--- config.mk ---
export PLATFORM = ihp-sg13g2
export DESIGN_NAME = cfg_frame_writer_icc
export DESIGN_NICKNAME = d
export VERILOG_FILES = /design/src/rtl/cfg_frame_writer_icc.sv
export SDC_FILE = /design/constraint.sdc
export NUM_CORES = 1
export LEC_CHECK = 0
export BUFFER_PORTS_ARGS = -buffer_cell sg13g2_buf_2
export CAP_MARGIN = 20
export CORE_ASPECT_RATIO = 2
export CORE_MARGIN = 20
export CORE_UTILIZATION = 30
export DETAILED_ROUTE_END_ITERATION = 7
export PLACE_DENSITY = 0.55
export SYNTH_ARGS = -nofsm -noshare
export SYNTH_HDL_FRONTEND = slang
export SYNTH_SLANG_ARGS = --single-unit
--- constraint.sdc ---
create_clock -name clk -period 2.7 [get_ports clk]
set_input_delay 0.54 -clock clk [delete_from_list [all_inputs] [get_ports clk]]
set_output_delay 0.54 -clock clk [all_outputs]
set_load 0.05 [all_outputs]
--- src/rtl/cfg_frame_writer_icc.sv ---
// Serial configuration frame loader: collects address/data/parity frames into a
// configuration bank, gates the fabric through WAKE, and supports frame readback.
module cfg_frame_writer_icc #(
    parameter int FRAME_W = 32,
    parameter int NFRAMES = 8
) (
    input  logic                       clk,
    input  logic                       rstb,
    input  logic                       start,
    input  logic                       sdi,
    input  logic                       sdi_vld,
    output logic                       sdi_rdy,
    output logic [FRAME_W*NFRAMES-1:0] cbit,
    output logic [FRAME_W*NFRAMES-1:0] cbitb,
    output logic                       prog,
    output logic                       done,
    output logic                       err,
    input  logic                       rb_req,
    input  logic [2:0]                 rb_addr,
    output logic [FRAME_W-1:0]         rb_data,
    output logic                       rb_vld,
    output logic [1:0]                 o_state
);
    localparam int AW    = 3;
    localparam int FBITS = AW + FRAME_W + 1;
    localparam int CW    = $clog2(FBITS);

    typedef enum logic [1:0] {IDLE = 2'd0, LOAD = 2'd1, WAKE = 2'd2, RUN = 2'd3} state_t;

    state_t                     r_state;
    logic [CW-1:0]              r_bit_cnt;
    logic [FBITS-2:0]           r_shift;
    logic [NFRAMES-1:0]         r_mask;
    logic [FRAME_W*NFRAMES-1:0] r_cfg;
    logic                       r_err;
    logic                       r_sdi_rdy;
    logic                       r_prog;
    logic                       r_done;
    logic                       r_wake_cnt;
    logic [FRAME_W-1:0]         r_rb_data;
    logic                       r_rb_vld;

    logic                       w_take;
    logic                       w_last;
    logic [AW-1:0]              w_addr;
    logic [FRAME_W-1:0]         w_data;
    logic                       w_par_ok;
    logic                       w_wr;
    logic [NFRAMES-1:0]         w_wr_mask;
    logic [NFRAMES-1:0]         w_mask_nxt;

    // Handshake: a serial bit transfers on a rising edge where sdi_vld and sdi_rdy are both high.
    assign w_take     = sdi_vld & r_sdi_rdy;
    assign w_last     = (r_bit_cnt == CW'(FBITS - 1));
    assign w_addr     = r_shift[AW-1:0];
    assign w_data     = r_shift[AW+FRAME_W-1:AW];
    assign w_par_ok   = ~(^{sdi, r_shift});
    assign w_wr       = (r_state == LOAD) & ~start & w_take & w_last & w_par_ok;
    assign w_wr_mask  = w_wr ? (NFRAMES'(1) << w_addr) : '0;
    assign w_mask_nxt = r_mask | w_wr_mask;

    always_ff @(posedge clk or negedge rstb) begin
        if (!rstb) begin
            r_state    <= IDLE;
            r_bit_cnt  <= '0;
            r_shift    <= '0;
            r_mask     <= '0;
            r_err      <= 1'b0;
            r_sdi_rdy  <= 1'b0;
            r_prog     <= 1'b1;
            r_done     <= 1'b0;
            r_wake_cnt <= 1'b0;
        end else if (start) begin
            // A start in any state begins a fresh load; cbit is kept until frames are rewritten.
            r_state   <= LOAD;
            r_bit_cnt <= '0;
            r_mask    <= '0;
            r_err     <= 1'b0;
            r_sdi_rdy <= 1'b1;
            r_prog    <= 1'b1;
            r_done    <= 1'b0;
        end else begin
            case (r_state)
                LOAD: begin
                    if (w_take) begin
                        if (w_last) begin
                            r_bit_cnt <= '0;
                            if (w_par_ok) begin
                                r_mask <= w_mask_nxt;
                                if (&w_mask_nxt) begin
                                    r_state    <= WAKE;
                                    r_sdi_rdy  <= 1'b0;
                                    r_wake_cnt <= 1'b0;
                                end
                            end else begin
                                r_err <= 1'b1;
                            end
                        end else begin
                            r_bit_cnt <= r_bit_cnt + 1'b1;
                            r_shift   <= {sdi, r_shift[FBITS-2:1]};
                        end
                    end
                end
                WAKE: begin
                    if (r_wake_cnt) begin
                        r_state <= RUN;
                        r_prog  <= 1'b0;
                        r_done  <= 1'b1;
                    end else begin
                        r_wake_cnt <= 1'b1;
                    end
                end
                default: ;
            endcase
        end
    end

    always_ff @(posedge clk or negedge rstb) begin
        if (!rstb) begin
            r_cfg <= '0;
        end else if (w_wr) begin
            r_cfg[w_addr*FRAME_W +: FRAME_W] <= w_data;
        end
    end

    // Reads the bank before this edge's write lands, so a colliding request sees old data.
    always_ff @(posedge clk or negedge rstb) begin
        if (!rstb) begin
            r_rb_data <= '0;
            r_rb_vld  <= 1'b0;
        end else begin
            r_rb_vld <= rb_req;
            if (rb_req) begin
                r_rb_data <= r_cfg[rb_addr*FRAME_W +: FRAME_W];
            end
        end
    end

    assign cbit    = r_cfg;
    assign cbitb   = ~r_cfg;
    assign sdi_rdy = r_sdi_rdy;
    assign prog    = r_prog;
    assign done    = r_done;
    assign err     = r_err;
    assign rb_data = r_rb_data;
    assign rb_vld  = r_rb_vld;
    assign o_state = r_state;

endmodule
--- ihp-sg13g2_excerpts/config.mk ---
# Some lines of ihp-sg13g2/config.mk
# The design's config.mk overrides what is set with ?=.
export DONT_USE_CELLS += \
sg13g2_lgcp_1 \
sg13g2_sighold \
sg13g2_slgcp_1 \
sg13g2_dfrbp_2
export CORE_MARGIN ?= 17.5
export PLACE_DENSITY ?= 0.65
export MIN_ROUTING_LAYER    ?= Metal2
export MAX_ROUTING_LAYER    ?= Metal5
--- ihp-sg13g2_excerpts/tech.lef ---
# Some lines of ihp-sg13g2/lef/sg13g2_tech.lef
LAYER Metal1
  TYPE ROUTING ;
  DIRECTION HORIZONTAL ;
  PITCH 0.42 ;
  WIDTH 0.16 ;
END Metal1
LAYER Metal2
  TYPE ROUTING ;
  DIRECTION VERTICAL ;
  PITCH 0.48 ;
  WIDTH 0.20 ;
END Metal2
LAYER Metal3
  TYPE ROUTING ;
  DIRECTION HORIZONTAL ;
  PITCH 0.42 ;
  WIDTH 0.20 ;
END Metal3
LAYER Metal4
  TYPE ROUTING ;
  DIRECTION VERTICAL ;
  PITCH 0.48 ;
  WIDTH 0.20 ;
END Metal4
LAYER Metal5
  TYPE ROUTING ;
  DIRECTION HORIZONTAL ;
  PITCH 0.42 ;
  WIDTH 0.20 ;
END Metal5
# Some lines of ihp-sg13g2/lef/sg13g2_stdcell.lef
SITE CoreSite
  CLASS CORE ;
  SIZE 0.48 BY 3.78 ;
END CoreSite
--- ihp-sg13g2_excerpts/setRC.tcl ---
# Some lines of ihp-sg13g2/setRC.tcl
# Resistance in kohm and capacitance in pF, per um of wire. Final timing uses extracted values instead.
set_layer_rc -layer Metal2 -resistance 2.53519E-03 -capacitance 1.69121E-04
set_layer_rc -layer Metal3 -resistance 1.54329E-03 -capacitance 1.82832E-04
set_layer_rc -layer Metal4 -resistance 6.31424E-04 -capacitance 1.66454E-04
set_layer_rc -layer Metal5 -resistance 6.84051E-04 -capacitance 8.57431E-05
set_wire_rc -signal -resistance 2.07259E-03 -capacitance 1.73072E-04
set_wire_rc -clock -resistance 2.48603E-03 -capacitance 1.44812E-04
--- ihp-sg13g2_excerpts/cells.lib ---
/* Parts of the Liberty data used for synthesis and timing (excerpt, values as in the source).
   Cells: for some kinds of gate, the type with the most instances after synthesis. It also covers
   part of the worst setup path after synthesis. Delay tables are given for some arcs of that path,
   cut to the rows and columns near its slews and loads. Where several tables fit an arc's edges,
   the slowest sets its delay; tables that set no delay on this path are left out. Everything else
   is left out. */
/* ihp-sg13g2/lib/sg13g2_stdcell_typ_1p20V_25C.lib */
library (sg13g2_stdcell_typ_1p20V_25C) {
  delay_model : table_lookup;
  capacitive_load_unit (1,pf);
  leakage_power_unit : "1pW";
  time_unit : "1ns";
  voltage_unit : "1V";
  nom_temperature : 25;
  nom_voltage : 1.2;
  operating_conditions (sg13g2_stdcell_typ_1p20V_25C) {
    process : 1;
    temperature : 25;
    voltage : 1.2;
  }
  lu_table_template (TIMING_DELAY_7x7ds1) {
    variable_1 : input_net_transition;
    variable_2 : total_output_net_capacitance;
  }
  cell (sg13g2_a21o_1) {
    area : 12.7008;
    pin (X) {
      direction : "output";
      function : "((A1*A2)+B1)";
      max_capacitance : 0.3;
      timing () {
        related_pin : "A2";
        timing_sense : positive_unate;
        timing_type : combinational;
        when : "!B1";
        cell_rise (TIMING_DELAY_7x7ds1) {
          index_1 ("0.0966, 0.174");
          index_2 ("0.001, 0.0234, 0.039");
          values ( \
            "0.117911, 0.188922, 0.232824", \
            "0.142171, 0.214277, 0.258252" \
          );
        }
      }
    }
    pin (A1) {
      direction : "input";
      capacitance : 0.00271758;
    }
    pin (A2) {
      direction : "input";
      capacitance : 0.00280734;
    }
    pin (B1) {
      direction : "input";
      capacitance : 0.00263163;
    }
  }
  cell (sg13g2_a21oi_1) {
    area : 9.072;
    pin (Y) {
      direction : "output";
      function : "!((A1*A2)+B1)";
      max_capacitance : 0.3;
      timing () {
        related_pin : "A2";
        timing_sense : negative_unate;
        timing_type : combinational;
        cell_fall (TIMING_DELAY_7x7ds1) {
          index_1 ("0.0186, 0.0966");
          index_2 ("0.001, 0.0234");
          values ( \
            "0.0437264, 0.138243", \
            "0.0725252, 0.175583" \
          );
        }
      }
    }
    pin (A1) {
      direction : "input";
      capacitance : 0.00301392;
    }
    pin (A2) {
      direction : "input";
      capacitance : 0.00304949;
    }
    pin (B1) {
      direction : "input";
      capacitance : 0.00287829;
    }
  }
  cell (sg13g2_and2_1) {
    area : 9.072;
    pin (X) {
      direction : "output";
      function : "(A*B)";
      max_capacitance : 0.3;
      timing () {
        related_pin : "B";
        timing_sense : positive_unate;
        timing_type : combinational;
        cell_rise (TIMING_DELAY_7x7ds1) {
          index_1 ("0.0186, 0.0966");
          index_2 ("0.001, 0.0234");
          values ( \
            "0.0708644, 0.139707", \
            "0.101782, 0.171414" \
          );
        }
      }
    }
    pin (A) {
      direction : "input";
      capacitance : 0.00254256;
    }
    pin (B) {
      direction : "input";
      capacitance : 0.00253612;
    }
  }
  cell (sg13g2_buf_1) {
    area : 7.2576;
    pin (X) {
      direction : "output";
      function : "A";
      max_capacitance : 0.3;
      timing () {
        related_pin : "A";
        timing_sense : positive_unate;
        timing_type : combinational;
        cell_rise (TIMING_DELAY_7x7ds1) {
          index_1 ("0.0186, 0.0966, 0.174");
          index_2 ("0.001, 0.0234");
          values ( \
            "0.0497009, 0.115315", \
            "0.0829743, 0.149228", \
            "0.103788, 0.170779" \
          );
        }
      }
    }
    pin (A) {
      direction : "input";
      capacitance : 0.00226339;
    }
  }
  cell (sg13g2_buf_8) {
    area : 23.5872;
    pin (X) {
      direction : "output";
      function : "A";
      max_capacitance : 2.4;
      timing () {
        related_pin : "A";
        timing_sense : positive_unate;
        timing_type : combinational;
        cell_rise (TIMING_DELAY_7x7ds1) {
          index_1 ("0.0186, 0.0966");
          index_2 ("0.001, 0.1872");
          values ( \
            "0.0558704, 0.128711", \
            "0.0936785, 0.167695" \
          );
        }
      }
    }
    pin (A) {
      direction : "input";
      capacitance : 0.00856578;
    }
  }
  cell (sg13g2_dfrbpq_1) {
    area : 48.9888;
    cell_leakage_power : 510.516;
    pin (Q) {
      direction : "output";
      function : "IQ";
      max_capacitance : 0.3;
    }
    pin (CLK) {
      direction : "input";
      capacitance : 0.00276968;
    }
    pin (D) {
      direction : "input";
      capacitance : 0.00141962;
    }
    pin (RESET_B) {
      direction : "input";
      capacitance : 0.00508666;
    }
    ff (IQ,IQN) {
      clear : "RESET_B'";
      clocked_on : "CLK";
      next_state : "D";
    }
  }
  cell (sg13g2_inv_1) {
    area : 5.4432;
    cell_leakage_power : 63.0032;
    pin (Y) {
      direction : "output";
      function : "!(A)";
      max_capacitance : 0.3;
    }
    pin (A) {
      direction : "input";
      capacitance : 0.00286745;
    }
  }
  cell (sg13g2_nand2_1) {
    area : 7.2576;
    cell_leakage_power : 81.2456;
    pin (Y) {
      direction : "output";
      function : "!(A*B)";
      max_capacitance : 0.3;
    }
    pin (A) {
      direction : "input";
      capacitance : 0.00288593;
    }
    pin (B) {
      direction : "input";
      capacitance : 0.00297812;
    }
  }
  cell (sg13g2_nand2b_1) {
    area : 9.072;
    pin (Y) {
      direction : "output";
      function : "!(!A_N*B)";
      max_capacitance : 0.3;
      timing () {
        related_pin : "B";
        timing_sense : negative_unate;
        timing_type : combinational;
        cell_fall (TIMING_DELAY_7x7ds1) {
          index_1 ("0.0186, 0.0966, 0.174");
          index_2 ("0.001, 0.0234");
          values ( \
            "0.0378554, 0.132506", \
            "0.0611691, 0.167966", \
            "0.0754259, 0.198831" \
          );
        }
      }
    }
    pin (A_N) {
      direction : "input";
      capacitance : 0.00224218;
    }
    pin (B) {
      direction : "input";
      capacitance : 0.00302537;
    }
  }
  cell (sg13g2_nor4_1) {
    area : 10.8864;
    pin (Y) {
      direction : "output";
      function : "!(A+B+C+D)";
      max_capacitance : 0.3;
      timing () {
        related_pin : "A";
        timing_sense : negative_unate;
        timing_type : combinational;
        cell_rise (TIMING_DELAY_7x7ds1) {
          index_1 ("0.0186, 0.0966");
          index_2 ("0.001, 0.0234, 0.039");
          values ( \
            "0.11587, 0.382602, 0.56597", \
            "0.141161, 0.408673, 0.592505" \
          );
        }
      }
    }
    pin (A) {
      direction : "input";
      capacitance : 0.00298675;
    }
    pin (B) {
      direction : "input";
      capacitance : 0.003003;
    }
    pin (C) {
      direction : "input";
      capacitance : 0.00297233;
    }
    pin (D) {
      direction : "input";
      capacitance : 0.00283259;
    }
  }
}
* Use of the excerpt's cells after synthesis
** Instances and area
- dfrbpq_1 :: count 345, area of all instances 16901.1 um^2
- inv_1 :: count 268, area of all instances 1458.8 um^2
- nand2_1 :: count 231, area of all instances 1676.5 um^2
- a21oi_1 :: count 74, area of all instances 671.3 um^2
- buf_1 :: count 45, area of all instances 326.6 um^2
- buf_8 :: count 19, area of all instances 448.2 um^2
- and2_1 :: count 6, area of all instances 54.4 um^2
- nand2b_1 :: count 5, area of all instances 45.4 um^2
- nor4_1 :: count 3, area of all instances 32.7 um^2
- a21o_1 :: count 1, area of all instances 12.7 um^2
- other types (22) :: count 580, area of all instances 8126.6 um^2
- all cells :: count 1577, area of all instances 29754.3 um^2

* Worst setup path after synthesis, arc by arc
OpenSTA, ideal clock, no wires.
** Launch
- Path type :: input-to-reg
- Arrival at the input port :: 0.5400 ns
** Arcs
- and4_1 :: timing arc C to X, transitions rise to rise, input transition 0.0000 ns, output load 0.0023 pF, arc delay 0.1337 ns, output arrival 0.6737 ns
- buf_1 :: timing arc A to X, transitions rise to rise, input transition 0.0420 ns, output load 0.0191 pF, arc delay 0.1127 ns, output arrival 0.7865 ns
- and2_1 :: timing arc B to X, transitions rise to rise, input transition 0.0867 ns, output load 0.0087 pF, arc delay 0.1218 ns, output arrival 0.9082 ns
- buf_8 :: timing arc A to X, transitions rise to rise, input transition 0.0496 ns, output load 0.0232 pF, arc delay 0.0797 ns, output arrival 0.9879 ns
- and3_1 :: timing arc C to X, transitions rise to rise, input transition 0.0265 ns, output load 0.0027 pF, arc delay 0.1115 ns, output arrival 1.0994 ns
- buf_2 :: timing arc A to X, transitions rise to rise, input transition 0.0333 ns, output load 0.0124 pF, arc delay 0.0806 ns, output arrival 1.1800 ns
- a21oi_1 :: timing arc A2 to Y, transitions rise to fall, input transition 0.0376 ns, output load 0.0030 pF, arc delay 0.0595 ns, output arrival 1.2395 ns
- nor4_1 :: timing arc A to Y, transitions fall to rise, input transition 0.0472 ns, output load 0.0031 pF, arc delay 0.1507 ns, output arrival 1.3902 ns
- nand2b_1 :: timing arc B to Y, transitions rise to fall, input transition 0.1179 ns, output load 0.0087 pF, arc delay 0.1036 ns, output arrival 1.4938 ns
- nor4_1 :: timing arc C to Y, transitions fall to rise, input transition 0.0732 ns, output load 0.0028 pF, arc delay 0.1365 ns, output arrival 1.6303 ns
- a21o_1 :: timing arc A2 to X, transitions rise to rise, input transition 0.1185 ns, output load 0.0014 pF, arc delay 0.1261 ns, output arrival 1.7564 ns
** End of the path
- Arrival time :: 1.7564 ns
- Required time :: 2.5831 ns
- Setup slack :: 0.8267 ns

==> impl_metrics.json <==
{
  "routedWlPerCell_um": 40.2,
  "setup_tns_ps": 0,
  "synth_fp_nets": 1586,
  "ys.warnings.count": 1,
  "synth_area_leaders": "dfrbpq_1, mux4_1, o21ai_1",
  "maxCapViolCount": 0,
  "rsz0062_at_grt": "false",
  "period_share": 0.909,
  "gp_congestion": 0.605,
  "ys_ff_latch": 345,
  "num_tap_cells": 0,
  "n_antenna_cell": 0,
  "cts_made_buffers": 53,
  "synth.distinct_cells": 32,
  "stdcell_area_um2": 37900,
  "drt_iter0_drc": 789,
  "slew_headroom": 0.836,
  "p_clk_frac": 0.370,
  "drive_above_1_share": 0.285,
  "cp-start-kind": "flip-flop",
  "hold_violations": 0,
  "initial_core_util": 0.303,
  "critPathArrivalTime_ps": 2600,
  "rows": 117,
  "cts_tree": "built",
  "fmax_ghz": 0.407,
  "yosys.area.top_type": "dfrbpq_1",
  "grt_max_degree": 9,
  "crit_type": "reg2reg",
  "overflow": 0,
  "drv_fanout": 0,
  "syn2layout_area_growth_pct": 27.3,
  "intPower_mw": 10.2,
  "worstPathMaxFanout": 8,
  "hold_path_class": "reg2reg",
  "end_kind": "flip-flop",
  "cts_sinks": 345,
  "boundaryPins": 560,
  "die_area_um2": 128000,
  "cts_root_buffer": "buf_16",
  "totalWireLength_um": 93200,
  "port-buffer-count": 559,
  "skew_ps": 10.8,
  "pwr-share-comb": 0.104,
  "vias_per_cell": 5.97,
  "yosysTopAreaCellShare": 0.568,
  "drtAntennaViolNets": 0,
  "dp_hpwl_um": 77100,
  "drc_errors": 0,
  "outcome": "finished, final reports clean",
  "syn_area_um2": 29800,
  "swShare": 0.200,
  "ys_seq_area_frac": 0.568,
  "core_area_um2": 98300,
  "cts_hold_buf": 0,
  "power.total_mw": 12.8,
  "whs_ps": 292,
  "ctsResizeCount": 0,
  "dr.pass1.iters": 5,
  "layout_commonest_cell": "buf_2",
  "period_minus_slack_ps": 2450,
  "htreeDepth": 3,
  "postCtsSetupRepairBufs": 0,
  "clk_latency_ps": 290,
  "p_leak_nw": 4000,
  "grt_first_pass_wirelength_um": 128000,
  "p_seq_frac": 0.526,
  "most-common-layout-cells": "buf_2, dfrbpq_1, inv_1, nand2_1, o21ai_1",
  "irDropWorstVdd_mv": 7.56,
  "cts.clk_slew.worst_paths_ps": 20,
  "layout.nets": 2321,
  "slew_violations": 0,
  "p_per_area_nw_per_um2": 338,
  "required_ps": 2850,
  "utilization": 0.385,
  "first_global_vias": 14200,
  "synth.avg_cell_area_um2": 18.9,
  "num_vias": 13800,
  "ctsLongestPathBuffers": 3,
  "placed_area_um2": 35200,
  "grt.total_usage": 0.0926,
  "die_h_um": 485,
  "max_slew.worst_pin.slew_ps": 411,
  "die_w_um": 263,
  "antenna_found_initial": 0,
  "switchingPower_mw": 2.56,
  "setup_violations": 0,
  "netlist_instances": 1577
}
[worst max-delay path, cell delays in order, from the launching register on]
cell and delay [ps]:
dfrbpq_1 260, xor2_1 330, xnor2_1 180, xnor2_1 130
xnor2_1 150, xnor2_1 280, nor3_1 320, buf_8 170
buf_2 160, buf_1 200, nand2_1 90, o21ai_1 50
[cells in the mapped netlist]
cell and count:
nand4_1 2, and2_1 6, nor2b_1 35, dfrbpq_1 345
nor3_2 3, nand2b_1 5, buf_16 1, dlygate4sd2_1 2
nand3_1 7, and4_1 3, a21o_1 1, or4_2 1
nor2_1 52, buf_2 39, mux2_2 1, nor4_2 1
and3_1 2, o21ai_1 227, xnor2_1 33, nand2_1 231
mux2_1 68, a221oi_1 1, inv_1 268, nor3_1 5
mux4_1 64, buf_8 19, xor2_1 6, buf_4 25
buf_1 45, a22oi_1 2, nor4_1 3, a21oi_1 74
[flip-flops by register name (all words and copies together) (netlist names)]
| name | count |
|---|---|
| rb_data | 32 |
| r_shift | 35 |
| r_mask | 8 |
| o_state | 2 |
| done | 1 |
| prog | 1 |
| r_wake_cnt | 1 |
| sdi_rdy | 1 |
| rb_vld | 1 |
| r_bit_cnt | 6 |
| err | 1 |
| cbit | 256 |
[through the flow]
step	setup slack, ps	std cells
4_1_cts	186	2316
3_3_place_gp	129	2257
6_report	246	2316
3_5_place_dp	202	2257
5_1_grt	16.2	2316
2_1_floorplan	827	1577
[routing by layer]
metal | vias up | global-route usage | routed length, µm
Metal1 | 6924 | - | -
Metal2 | 6685 | 0.241 | 51700
Metal3 | 223 | 0.138 | 39800
Metal4 | 2 | 0.00117 | 1740
Metal5 | - | 0 | 15
[cells by family after synthesis]
family                 count (synthesis)  synth area share
multiplexers                         133             0.124
AO/OA/AOI/OAI                        305            0.0934
buffers and inverters                399             0.102
XOR/XNOR                              39            0.0190
AND/OR/NAND/NOR                      356            0.0938
flip-flops                           345             0.568
[power by group through the flow]
stage          Clock (mW)  Sequential, mW  Combinational [mW]
2_1_floorplan           0            6.77                1.18
3_3_place_gp            0            6.79                1.36
3_5_place_dp            0            6.79                1.34
4_1_cts              4.76            6.75                1.34
5_1_grt              4.94            6.76                1.41
6_report             4.73            6.74                1.33
[final cells by class]
class	count	area [µm²]
repair buffers	811	7050
clock buffers	58	2630
fillers	6206	60400
flip-flops and latches	345	16900
multi-input cells	833	9830
inverters	268	1460
clock inverters	1	5.44
[final timing paths]
| check | from | end | slack, ps | depth (start not counted) |
|---|---|---|---|---|
| max | r_shift[21] | cbit[82] | 250 | 11 |
| min | rb_data[8] | rb_data[8] | 290 | 2 |
| max reg2reg | r_shift[21] | cbit[82] | 250 | 11 |
| min reg2reg | rb_data[8] | rb_data[8] | 290 | 2 |
| max in group asynchronous | rstb | cbit[79] | 1370 | 5 |
| min in group asynchronous | rstb | cbit[164] | 540 | 1 |
Power figures use the tool's default switching activity.
